==> src/rtl/dm_lsu_if.sv <==
// Data-memory bus between the load/store unit (master) and memory (slave):
// one req/gnt handshake per access, then a single rvalid response with optional err.
interface dm_lsu_if #(
  parameter int XLEN = 32
);
  logic            bus_req;
  logic            bus_we;
  logic [XLEN-1:0] bus_addr;
  logic [3:0]      bus_be;
  logic [XLEN-1:0] bus_wdata;
  logic            bus_gnt;
  logic            bus_rvalid;
  logic [XLEN-1:0] bus_rdata;
  logic            bus_err;

  modport master (
    output bus_req, bus_we, bus_addr, bus_be, bus_wdata,
    input  bus_gnt, bus_rvalid, bus_rdata, bus_err
  );

  modport slave (
    input  bus_req, bus_we, bus_addr, bus_be, bus_wdata,
    output bus_gnt, bus_rvalid, bus_rdata, bus_err
  );
endinterface

==> src/rtl/dm_lsu.sv <==
// MEM-stage load/store unit: formats sub-word stores, aligns/extends loads; MISALIGN_TRAP_EN faults misaligned half/word.
// Latency >= 3 stall cycles + DONE; stalls the pipeline while waiting on bus_gnt and bus_rvalid.
module dm_lsu #(
  parameter int XLEN = 32
) (
  input  logic            clk,
  input  logic            reset_n,
  input  logic            m_mem_read,
  input  logic            m_mem_write,
  input  logic [2:0]      m_funct3,
  input  logic [XLEN-1:0] m_alu_y,
  input  logic [XLEN-1:0] m_rrd2,
  output logic            lsu_stall,
  output logic [XLEN-1:0] lsu_rdata,
  output logic            lsu_fault,
  dm_lsu_if.master        bus
);

  typedef enum logic [1:0] {IDLE, REQ, RESP, DONE} state_t;

  state_t          r_state;
  state_t          w_next;
  logic            r_we;
  logic [2:0]      r_f3;
  logic [XLEN-1:0] r_addr;
  logic [3:0]      r_be;
  logic [XLEN-1:0] r_wdata;
  logic [XLEN-1:0] r_rdata;
  logic            r_fault;

  logic            w_access;
  logic            w_mis;
  logic [3:0]      w_be;
  logic [XLEN-1:0] w_wdata;
  logic [7:0]      w_byte;
  logic [15:0]     w_half;
  logic [XLEN-1:0] w_load;

  // Read+write together is treated as a store.
  assign w_access = m_mem_read | m_mem_write;

  always_comb begin
    w_be    = 4'b1111;
    w_wdata = m_rrd2;
    case (m_funct3[1:0])
      2'b00: begin
        w_be    = 4'b0001 << m_alu_y[1:0];
        w_wdata = {4{m_rrd2[7:0]}};
      end
      2'b01: begin
        w_be    = 4'b0011 << {m_alu_y[1], 1'b0};
        w_wdata = {2{m_rrd2[15:0]}};
      end
      default: ;
    endcase
  end

`ifdef MISALIGN_TRAP_EN
  assign w_mis = ((m_funct3[1:0] == 2'b01) & m_alu_y[0]) |
                 ((m_funct3 == 3'b010) & (m_alu_y[1:0] != 2'b00));
`else
  assign w_mis = 1'b0;
`endif

  // Lane selection uses the captured address; half ignores a[0], word ignores a[1:0].
  assign w_byte = bus.bus_rdata[{r_addr[1:0], 3'b000} +: 8];
  assign w_half = bus.bus_rdata[{r_addr[1], 4'b0000} +: 16];

  always_comb begin
    w_load = bus.bus_rdata;
    case (r_f3)
      3'b000:  w_load = {{24{w_byte[7]}}, w_byte};
      3'b100:  w_load = {24'd0, w_byte};
      3'b001:  w_load = {{16{w_half[15]}}, w_half};
      3'b101:  w_load = {16'd0, w_half};
      default: w_load = bus.bus_rdata;
    endcase
  end

  always_comb begin
    w_next    = r_state;
    lsu_stall = 1'b0;
    case (r_state)
      IDLE: begin
        lsu_stall = w_access;
        if (w_access) w_next = w_mis ? DONE : REQ;
      end
      REQ: begin
        lsu_stall = 1'b1;
        if (bus.bus_gnt) w_next = RESP;
      end
      RESP: begin
        lsu_stall = 1'b1;
        if (bus.bus_rvalid) w_next = DONE;
      end
      DONE:    w_next = IDLE;
      default: w_next = IDLE;
    endcase
  end

  always_ff @(posedge clk or negedge reset_n) begin
    if (!reset_n) begin
      r_state <= IDLE;
      r_we    <= 1'b0;
      r_f3    <= 3'd0;
      r_addr  <= '0;
      r_be    <= 4'd0;
      r_wdata <= '0;
      r_rdata <= '0;
      r_fault <= 1'b0;
    end else begin
      r_state <= w_next;
      if ((r_state == IDLE) && w_access) begin
        r_we    <= m_mem_write;
        r_f3    <= m_funct3;
        r_addr  <= m_alu_y;
        r_be    <= w_be;
        r_wdata <= w_wdata;
        r_rdata <= '0;
        r_fault <= w_mis;
      end
      if ((r_state == RESP) && bus.bus_rvalid) begin
        r_fault <= bus.bus_err;
        r_rdata <= (bus.bus_err | r_we) ? '0 : w_load;
      end
    end
  end

  assign bus.bus_req   = (r_state == REQ);
  assign bus.bus_we    = r_we;
  assign bus.bus_addr  = {r_addr[XLEN-1:2], 2'b00};
  assign bus.bus_be    = r_be;
  assign bus.bus_wdata = r_wdata;
  assign lsu_rdata     = r_rdata;
  assign lsu_fault     = r_fault;

endmodule

==> src/flat_wrapper.sv <==
// flat-port wrapper written by rule: the top's interface ports become plain ports
module dm_lsu_flat 
#(
  parameter int XLEN = 32
)
  (clk, reset_n, m_mem_read, m_mem_write, m_funct3, m_alu_y, m_rrd2, lsu_stall, lsu_rdata, lsu_fault, bus_bus_req, bus_bus_we, bus_bus_addr, bus_bus_be, bus_bus_wdata, bus_bus_gnt, bus_bus_rvalid, bus_bus_rdata, bus_bus_err);
  dm_lsu_if #(.XLEN(XLEN)) bus_i ();
  input  logic clk;
  input  logic reset_n;
  input  logic m_mem_read;
  input  logic m_mem_write;
  input  logic [2:0] m_funct3;
  input  logic [XLEN-1:0] m_alu_y;
  input  logic [XLEN-1:0] m_rrd2;
  output logic lsu_stall;
  output logic [XLEN-1:0] lsu_rdata;
  output logic lsu_fault;
  output wire logic [$bits(bus_i.bus_req)-1:0] bus_bus_req;
  output wire logic [$bits(bus_i.bus_we)-1:0] bus_bus_we;
  output wire logic [$bits(bus_i.bus_addr)-1:0] bus_bus_addr;
  output wire logic [$bits(bus_i.bus_be)-1:0] bus_bus_be;
  output wire logic [$bits(bus_i.bus_wdata)-1:0] bus_bus_wdata;
  input wire logic [$bits(bus_i.bus_gnt)-1:0] bus_bus_gnt;
  input wire logic [$bits(bus_i.bus_rvalid)-1:0] bus_bus_rvalid;
  input wire logic [$bits(bus_i.bus_rdata)-1:0] bus_bus_rdata;
  input wire logic [$bits(bus_i.bus_err)-1:0] bus_bus_err;
  assign bus_bus_req = bus_i.bus_req;
  assign bus_bus_we = bus_i.bus_we;
  assign bus_bus_addr = bus_i.bus_addr;
  assign bus_bus_be = bus_i.bus_be;
  assign bus_bus_wdata = bus_i.bus_wdata;
  assign bus_i.bus_gnt = bus_bus_gnt;
  assign bus_i.bus_rvalid = bus_bus_rvalid;
  assign bus_i.bus_rdata = bus_bus_rdata;
  assign bus_i.bus_err = bus_bus_err;
  dm_lsu #(.XLEN(XLEN)) u_core (.clk(clk), .reset_n(reset_n), .m_mem_read(m_mem_read), .m_mem_write(m_mem_write), .m_funct3(m_funct3), .m_alu_y(m_alu_y), .m_rrd2(m_rrd2), .lsu_stall(lsu_stall), .lsu_rdata(lsu_rdata), .lsu_fault(lsu_fault), .bus(bus_i));
endmodule
==> config.mk <==
export PLATFORM = asap7
export DESIGN_NAME = dm_lsu_flat
export DESIGN_NICKNAME = d
export VERILOG_FILES = /design/src/rtl/dm_lsu_if.sv /design/src/rtl/dm_lsu.sv /design/src/flat_wrapper.sv
export SDC_FILE = /design/constraint.sdc
export NUM_CORES = 1
export LEC_CHECK = 0
export ABC_AREA = 1
export BUFFER_PORTS_ARGS = -buffer_cell BUFx2_ASAP7_75t_R
export CORE_MARGIN = 1.5
export CORE_UTILIZATION = 48
export CORNER = TC
export CTS_CLUSTER_SIZE = 28
export DETAILED_ROUTE_END_ITERATION = 16
export PLACE_DENSITY = 0.78
export SLEW_MARGIN = 40
export SYNTH_ARGS = -nofsm -noshare
export SYNTH_HDL_FRONTEND = slang
export SYNTH_SLANG_ARGS = --single-unit
export TNS_END_PERCENT = 10
==> constraint.sdc <==
# times in ps, capacitances in fF
create_clock -name clk -period 245 [get_ports clk]
set_input_delay 49 -clock clk [delete_from_list [all_inputs] [get_ports clk]]
set_output_delay 49 -clock clk [all_outputs]
set_load 0.5 [all_outputs]
==> results of run 1 <==
==> layout make-up <==
type	count	area, um2
fill	961	63.4
sequential	107	40.6
multi-input combinational	373	38.4
timing repair buffer	329	26.8
inverter	138	6.23
tie	109	4.77
tap	100	2.92
clock buffer	10	1.09
clock inverter	6	0.991
==> worst max path at each step <==
stage,startpoint,endpoint,slack [ps],cells after the start
floorplan,u_core.r_state[1],u_core.lsu_rdata[12],-4,8
finish,u_core.r_state[1],lsu_stall,-45,5
detailed placement,u_core.r_addr[0],u_core.lsu_rdata[10],2,7
global placement,u_core.r_addr[0],u_core.lsu_rdata[10],9,7
CTS,u_core.r_state[1],lsu_stall,-47,5
global route,u_core.r_state[0],lsu_stall,-55,5
==> critical path, cell delays in order, from the launching register on <==
cell and delay, ps:
DFFASRHQNx1 68, NAND2x1 25, NOR2x2 17, BUFx6f 19, OR3x1 26, BUFx3 18
==> metrics by stage <==
| stage | std cells | area (um2) | total power [mW] | TNS (ps) |
|---|---|---|---|---|
| CTS | 1158 | 120 | 2.73 | -59.4 |
| finish | 1172 | 122 | 2.78 | -56.2 |
| floorplan | 795 | 95.4 | 2.04 | -48.1 |
| detailed placement | 1074 | 113 | 2.42 | 0 |
| global placement | 1074 | 113 | 2.40 | 0 |
| global route | 1172 | 122 | 2.89 | -164 |
==> power by group <==
| group | internal [mW] | leakage (nW) | switching [mW] |
|---|---|---|---|
| Combinational | 0.773 | 67.6 | 0.821 |
| Sequential | 0.760 | 17.7 | 0.139 |
| Clock | 0.0949 | 1.99 | 0.187 |
==> layer usage <==
layer  GRT usage  vias up  wire [um]  part of all wire
M1             -     2760          -                 -
M2         0.208     3770        771              0.34
M3         0.183      528       1040              0.46
M4        0.0460      129        316              0.14
M5        0.0323        4        110             0.049
M6             0        0          1           0.00045
M7             0        -          0                 0
==> registers in the layout (all words and copies together) (netlist names) <==
register              count
u_core.bus.bus_be         4
u_core.bus.bus_wdata     32
u_core.bus.bus_we         1
u_core.lsu_fault          1
u_core.lsu_rdata         32
u_core.r_addr            32
u_core.r_f3               3
u_core.r_state            2
==> repair_timing <==
| item | 4_1_cts | 5_1_grt |
|---|---|---|
| gates resized for setup | 6 | 20 |
| pin swaps | 2 | 2 |
| setup buffers | 3 | 7 |
| hold endpoints to repair | 83 | 2 |
| setup endpoints to repair | 3 | 66 |
| hold buffers | 65 | 2 |
| cloned | 0 | 5 |
==> cell usage in the layout, fill, tap and decap left out, types with 2 or more instances in the layout <==
cell type	count
TIEHIx1	107
AND2x2	28
INVx3	4
INVx2	5
OA21x2	8
DFFASRHQNx1	107
NOR3x1	16
NAND2x1	53
AOI22x1	19
BUFx2	271
INVx1	130
NOR2x2	5
AO221x1	9
AO21x1	69
AND3x1	10
BUFx3	29
BUFx10	3
TIELOx1	2
OAI22x1	8
OAI21x1	52
BUFx12f	2
BUFx4f	3
BUFx6f	20
NOR2x1	77
INVx4	2
BUFx4	10
NAND2x2	3
AOI21x1	12
==> synthesized netlist by cell type, drive strengths merged <==
master,number
AO32,1
TIELO,1
INV,138
AO21,69
AOI22,19
AO221,9
DFFASRHQN,107
AND2,29
AOI21,12
OAI21,52
NOR3,16
TIEHI,1
OAI22,8
OR3,1
BUF,68
NOR2,82
AND3,10
NAND2,56
OR2,1
OA21,8
==> cells by family (layout without fill, tap and decap cells) <==
family | count (synthesis) | after routing
buffers and inverters | 206 | 483
other | 2 | 109
flip-flops | 107 | 107
AO/OA/AOI/OAI | 178 | 178
AND/OR/NAND/NOR | 195 | 195
==> impl_metrics.tcl, run 1 <==
set metrics [dict create \
    cp-start-kind "flip-flop" \
    synth-simple-area-share 0.204 \
    grt_pass1_wl_um 3460 \
    wl_per_cell_um 1.91 \
    fin_crit_sh 1.18 \
    violations "negative setup slack" \
    leakagePower_nw 87.3 \
    cts-root-buf "BUFx4" \
    synth_cell_types 28 \
    crit_arrival_ps 241 \
    place_ws_ps 2.49 \
    yosys.area.top_type "DFFASRHQNx1" \
    dpl.hpwl_um 1700 \
    die_h_um 16.7 \
    synth_fa_ha_area_frac 0 \
    drt_iter0_drc 165 \
    synth-warning-count 1 \
    worst-r2r-cell-count 8 \
    numCtsBuffers 9 \
    synth_top_cells_by_area "DFFASRHQNx1, NOR2x1, OAI21x1" \
    synth_seq_area_share 0.448 \
    fmax_mhz 3450 \
    synth_xor_area_frac 0 \
    worstReg2RegEnd "u_core.bus.bus_wdata[23]" \
    status "finished, violations left" \
    crit_fanout 2 \
    ys_seq_elements 107 \
    fin_nets 1173 \
    finish.utilization 0.658 \
    core_um2 185 \
    die_area_um2 280 \
    ir_drop_uv 6260 \
    min_path_type "input port to flip-flop" \
    synth_compound_area_frac 0.217 \
    clk_latency_ps 67 \
    drive_above_1_share 0.372 \
    reg2reg_from "u_core.r_state[1]" \
    htreeDepth 3 \
    ant_nets 0 \
    clock_skew_ps 4.14 \
    num_vias 7191 \
    report.final.hold_viol_count 0 \
    worst_slack_ps -44.7 \
    n_antenna_cell 0 \
    hold_end "u_core.bus.bus_be[0]" \
    required_ps 196 \
    syn_to_final_growth_pct 34.6 \
    place_congestion 0.588 \
    power-per-cell-area_nw_per_um2 22800 \
    dieWidth_um 16.7 \
    overflow 0 \
    initial_core_util 0.489 \
    endpoint_kind "primary output" \
    grt_pass1_vias 6742 \
    clockBufferDepth 2 \
    postSynthAreaPerCell_um2 0.132 \
    clk_pin_slew_ps 31 \
    grt_max_degree 31 \
    synthCells 688 \
    clock_sinks 107 \
    remaining_drc_errors 0 \
    rsz0062_at_grt "yes" \
    cts_tree "done" \
    yosysTopAreaCellShare 0.448 \
    ff2ff_setup_slack_ps -1 \
    maxCapViolCount 0 \
    setup_violations 3 \
    synth_area_um2 90.5 \
    hold_depth 3 \
    avgViaCountPerCell 6.14 \
    rows 50 \
    maxSlewViolCount 0 \
    max-slew-margin-rel 0.720 \
    holdWs_ps 5.32 \
    ios 210 \
    synth_comb_area_leader "compound AO/OA/AOI/OAI gates" \
    drt_wl_total_um 2240 \
    worstMarginPinSlew_ps 89.7 \
    io_buffer_count 207 \
    firstDrtPassIters 5 \
    period_needed_ps 290 \
    worstHoldStart "m_alu_y[1]" \
    crit_type "flip-flop to primary output" \
    grt_usage 0.0954 \
]
No activity file was read; power rests on OpenSTA's default activity.
==> run 2, diff against run 1 <==
- BUFFER_PORTS_ARGS: -buffer_cell BUFx2_ASAP7_75t_R -> -buffer_cell BUFx3_ASAP7_75t_R
- GPL_TIMING_DRIVEN: not set -> 0
==> run 2 against run 1 <==
Net effect:
- critical endpoint unchanged
- critical path depth unchanged
- sequential power about the same
- non-clock buffer count increased by 27
- worst setup slack got worse by 3.4 ps
- cell count increased by 2.2%
- clock power increased by 4%
- via count increased by 3.4%
- largest power group unchanged
- power increased by 6.1%
- utilization increased by 2.4 points
- the flow still finishes with violations (negative setup slack)
- sequential cell count unchanged
- die area unchanged
==> impl_metrics.tcl, run 2 (synthesis results as in run 1) <==
set metrics [dict create \
    avgViaCountPerCell 6.21 \
    period_needed_ps 293 \
    io_buffer_count 206 \
    max-slew-margin-rel 0.700 \
    maxCapViolCount 0 \
    required_ps 196 \
    worst_slack_ps -48.1 \
    crit_fanout 2 \
    drive_above_1_share 0.384 \
    syn_to_final_growth_pct 39.4 \
    crit_arrival_ps 244 \
    violations "negative setup slack" \
    ios 210 \
    n_antenna_cell 0 \
    finalSetupTns_ps -381 \
    crit_type "flip-flop to primary output" \
    rsz0062_at_grt "yes" \
    fin_nets 1200 \
    clk_latency_ps 67 \
    ant_nets 0 \
    overflow 0 \
    dieWidth_um 16.7 \
    die_h_um 16.7 \
    dpl.hpwl_um 1800 \
    clockBufferDepth 2 \
    clk_pin_slew_ps 32 \
    cp-start-kind "flip-flop" \
    htreeDepth 3 \
    nFillCells 996 \
    power-per-cell-area_nw_per_um2 23300 \
    ir_drop_uv 6540 \
    report.final.hold_viol_count 0 \
    layout_commonest_cell "BUFx3" \
    clock_sinks 107 \
    fin_crit_sh 1.20 \
    initial_core_util 0.489 \
    cts-root-buf "BUFx4" \
    fmax_mhz 3410 \
    num_vias 7435 \
    rows 50 \
    final_cell_mix "BUFx3, INVx1, BUFx2" \
    drt_wl_total_um 2350 \
    min_path_type "input port to flip-flop" \
    firstDrtPassIters 4 \
    place_congestion 0.563 \
    grt_pass1_wl_um 3670 \
    stdcell_count 1198 \
    setup_violations 42 \
    status "finished, violations left" \
    grt_max_degree 44 \
    grt_usage 0.102 \
    numCtsBuffers 9 \
    holdWs_ps 9.09 \
    remaining_drc_errors 0 \
    wl_per_cell_um 1.96 \
    core_um2 185 \
    die_area_um2 280 \
    maxSlewViolCount 0 \
    leakagePower_nw 96.4 \
    clock_skew_ps 4.22 \
    grt_pass1_vias 6990 \
    drt_iter0_drc 135 \
    place_inst 1103 \
    cts_tree "done" \
    worstMarginPinSlew_ps 96.0 \
    endpoint_kind "primary output" \
]
[run 2: final timing paths]
path	startpoint	end	slack, ps	cells after the start
min in group asynchronous	reset_n	u_core.lsu_rdata[18]	11	3
setup / recovery	u_core.r_state[1]	lsu_stall	-48	5
max in group asynchronous	reset_n	u_core.bus.bus_wdata[20]	147	4
hold / removal	m_rrd2[15]	u_core.bus.bus_wdata[15]	9	4
hold reg to reg	u_core.lsu_rdata[6]	u_core.lsu_rdata[6]	55	1
setup reg to reg	u_core.r_state[1]	u_core.r_addr[29]	-14	7
[run 2: power breakdown]
part	switching, mW	leakage (nW)	internal, mW
Combinational	0.857	76.5	0.894
Clock	0.171	2.25	0.123
Sequential	0.139	17.7	0.761
Total	1.17	96.4	1.78
[run 2: worst max-delay path, cell delays in order (launching register included)]
cell and delay (ps):
DFFASRHQNx1 67, NAND2x1 25, NOR2x2 20, BUFx12f 20, OR3x1 26, BUFx3 18
[run 2: metal layers]
layer / wire (um) / vias to the layer above / GRT usage
M3: 1100 / 546 / 0.197
M2: 812 / 3946 / 0.224
M1: - / 2813 / -
M6: 0 / 0 / 0
M7: 0 / - / 0
M4: 316 / 130 / 0.0474
M5: 120 / 0 / 0.0342
[run 2: timing repair]
action,in CTS,in global routing
hold endpoints to repair,100,2
resized for setup,18,25
hold buffers,69,1
setup buffers,11,0
pin swaps,5,7
setup endpoints to repair,72,109
[run 2: cell type report]
class | count | area [um2] | share of cell area
tie cells | 109 | 4.77 | 0.0378
plain buffers | 67 | 6.59 | 0.0522
clock buffers | 13 | 1.57 | 0.0125
well taps | 100 | 2.92 | 0.0231
clock inverters | 2 | 0.204 | 0.00162
flip-flops and latches | 107 | 40.6 | 0.322
repair buffers | 289 | 25.0 | 0.198
multi-input cells | 373 | 38.3 | 0.304
inverters | 138 | 6.20 | 0.0491
[run 2: metrics by stage]
stage,area [um2],setup WS (ps),util,total power [mW]
final,126,-48.1,0.681,2.94
after global routing,126,-59.4,0.681,3.06
after CTS,125,-49.2,0.677,2.91
after detailed placement,117,-34.9,0.632,2.54
after global placement,116,-33.3,0.628,2.53
after floorplan,95.4,-4.48,-,2.04
==> run 3, diff against run 2 <==
- SETUP_SLACK_MARGIN: not set -> 5.0
==> run 3 against run 2 <==
Net effect:
- the flow still finishes with violations (negative setup slack)
- critical endpoint unchanged
- largest power group unchanged
- largest cell class unchanged
- highest routed layer unchanged
- count of clock-buffer cells in the layout is the same
- power increased by 3.5%
- sequential share of layout area down 0.65 points
==> impl_metrics.tcl, run 3 (synthesis results as in run 1) <==
set metrics [dict create \
    ff2ff_setup_slack_ps -17 \
    rows 50 \
    worstMarginPinSlew_ps 94.4 \
    required_ps 196 \
    core_um2 185 \
    drt_iter0_drc 150 \
    fin_crit_sh 1.19 \
    fin_area_um2 129 \
    numCtsBuffers 9 \
    violations "negative setup slack" \
    status "finished, violations left" \
    rsz0062_at_grt "yes" \
    crit_type "flip-flop to primary output" \
    htreeDepth 3 \
    place_ws_ps -34.9 \
    cts_tree "done" \
    clk_pin_slew_ps 32 \
    ir_drop_uv 6660 \
    setup_violations 57 \
    worst_slack_ps -46.5 \
    fmax_mhz 3430 \
    place_inst 1103 \
    remaining_drc_errors 0 \
    period_needed_ps 292 \
    place_congestion 0.563 \
    maxSlewViolCount 0 \
    grt_pass1_wl_um 3690 \
    n_antenna_cell 0 \
    dpl.hpwl_um 1800 \
    fin_nets 1207 \
    dieWidth_um 16.7 \
    layout_commonest_cell "BUFx3" \
    leakagePower_nw 101 \
    clock_sinks 107 \
    syn_to_final_growth_pct 42.2 \
    overflow 0 \
    finalSetupTns_ps -642 \
    placed_area_um2 117 \
    num_vias 7510 \
    grt_pass1_vias 7000 \
    max-slew-margin-rel 0.705 \
    endpoint_kind "primary output" \
    power-per-cell-area_nw_per_um2 23700 \
    crit_arrival_ps 243 \
    clock_skew_ps 5.08 \
    grt_usage 0.103 \
    avgViaCountPerCell 6.23 \
    wl_per_cell_um 1.99 \
    die_h_um 16.7 \
    clockBufferDepth 2 \
    clk_latency_ps 68 \
    ant_nets 0 \
    drt_wl_total_um 2390 \
    die_area_um2 280 \
    initial_core_util 0.489 \
    min_path_type "input port to flip-flop" \
    cts-root-buf "BUFx4" \
    final_cell_mix "BUFx3, INVx1, DFFASRHQNx1, TIEHIx1, BUFx2" \
    drive_above_1_share 0.396 \
    stdcell_count 1205 \
    maxCapViolCount 0 \
    ios 210 \
    report.final.hold_viol_count 0 \
    grt_max_degree 44 \
    firstDrtPassIters 4 \
    io_buffer_count 206 \
    cp-start-kind "flip-flop" \
    crit_fanout 2 \
]
run 3: per-layer routing:
| layer | vias to the layer above | track usage | routed length (um) |
|---|---|---|---|
| M7 | - | 0 | 0 |
| M6 | 0 | 0 | 0 |
| M5 | 0 | 0.0346 | 114 |
| M4 | 126 | 0.0474 | 322 |
| M3 | 590 | 0.199 | 1140 |
| M2 | 3973 | 0.225 | 820 |
| M1 | 2821 | - | - |
run 3: worst max-delay path, cell delays in order (launching register included):
cell         delay (ps)
DFFASRHQNx1          69
NAND2x1              22
NOR2x2               19
BUFx12f              20
OR3x1                26
BUFx3                18
run 3: final timing paths:
| path | from | end | cells after the start |
|---|---|---|---|
| worst max-delay path | u_core.r_state[0] | lsu_stall | 5 |
| worst min-delay path | m_rrd2[15] | u_core.bus.bus_wdata[15] | 4 |
| worst max register to register | u_core.r_addr[0] | u_core.lsu_rdata[24] | 7 |
| worst min register to register | u_core.lsu_rdata[6] | u_core.lsu_rdata[6] | 1 |
| max in group asynchronous | reset_n | u_core.r_addr[9] | 4 |
| min in group asynchronous | reset_n | u_core.lsu_rdata[18] | 3 |
run 3: per-stage QoR:
step                utilization  power [mW]  hold slack (ps)
global route              0.695        3.17             5.91
global placement          0.628        2.53             56.3
floorplan                     -        2.04             27.8
finish                    0.695        3.05             9.06
CTS                       0.683        2.95             2.25
detailed placement        0.632        2.54             56.7
run 3: repair_timing:
action,in CTS,in global routing
hold buffers,69,1
cloned,2,0
endpoints found under the setup margin,89,134
gates resized for setup,31,59
setup buffers,15,1
pin swaps,20,6
endpoints found under the hold margin,100,2
run 3: report_power, final:
group	switching (mW)	internal [mW]	total, mW	leakage, nW
registers	0.139	0.761	0.899	17.7
logic	0.889	0.965	1.85	80.8
clock network	0.172	0.123	0.296	2.25
run 3: layout make-up:
cell class                 instances  area [um2]
buffer                            67        7.00
timing repair buffer             296        26.2
multi-input combinational        373        39.3
fill                             975        56.4
sequential                       107        40.6
clock buffer                      13        1.57
clock inverter                     2       0.204
tap                              100        2.92
inverter                         138        6.20
tie                              109        4.77
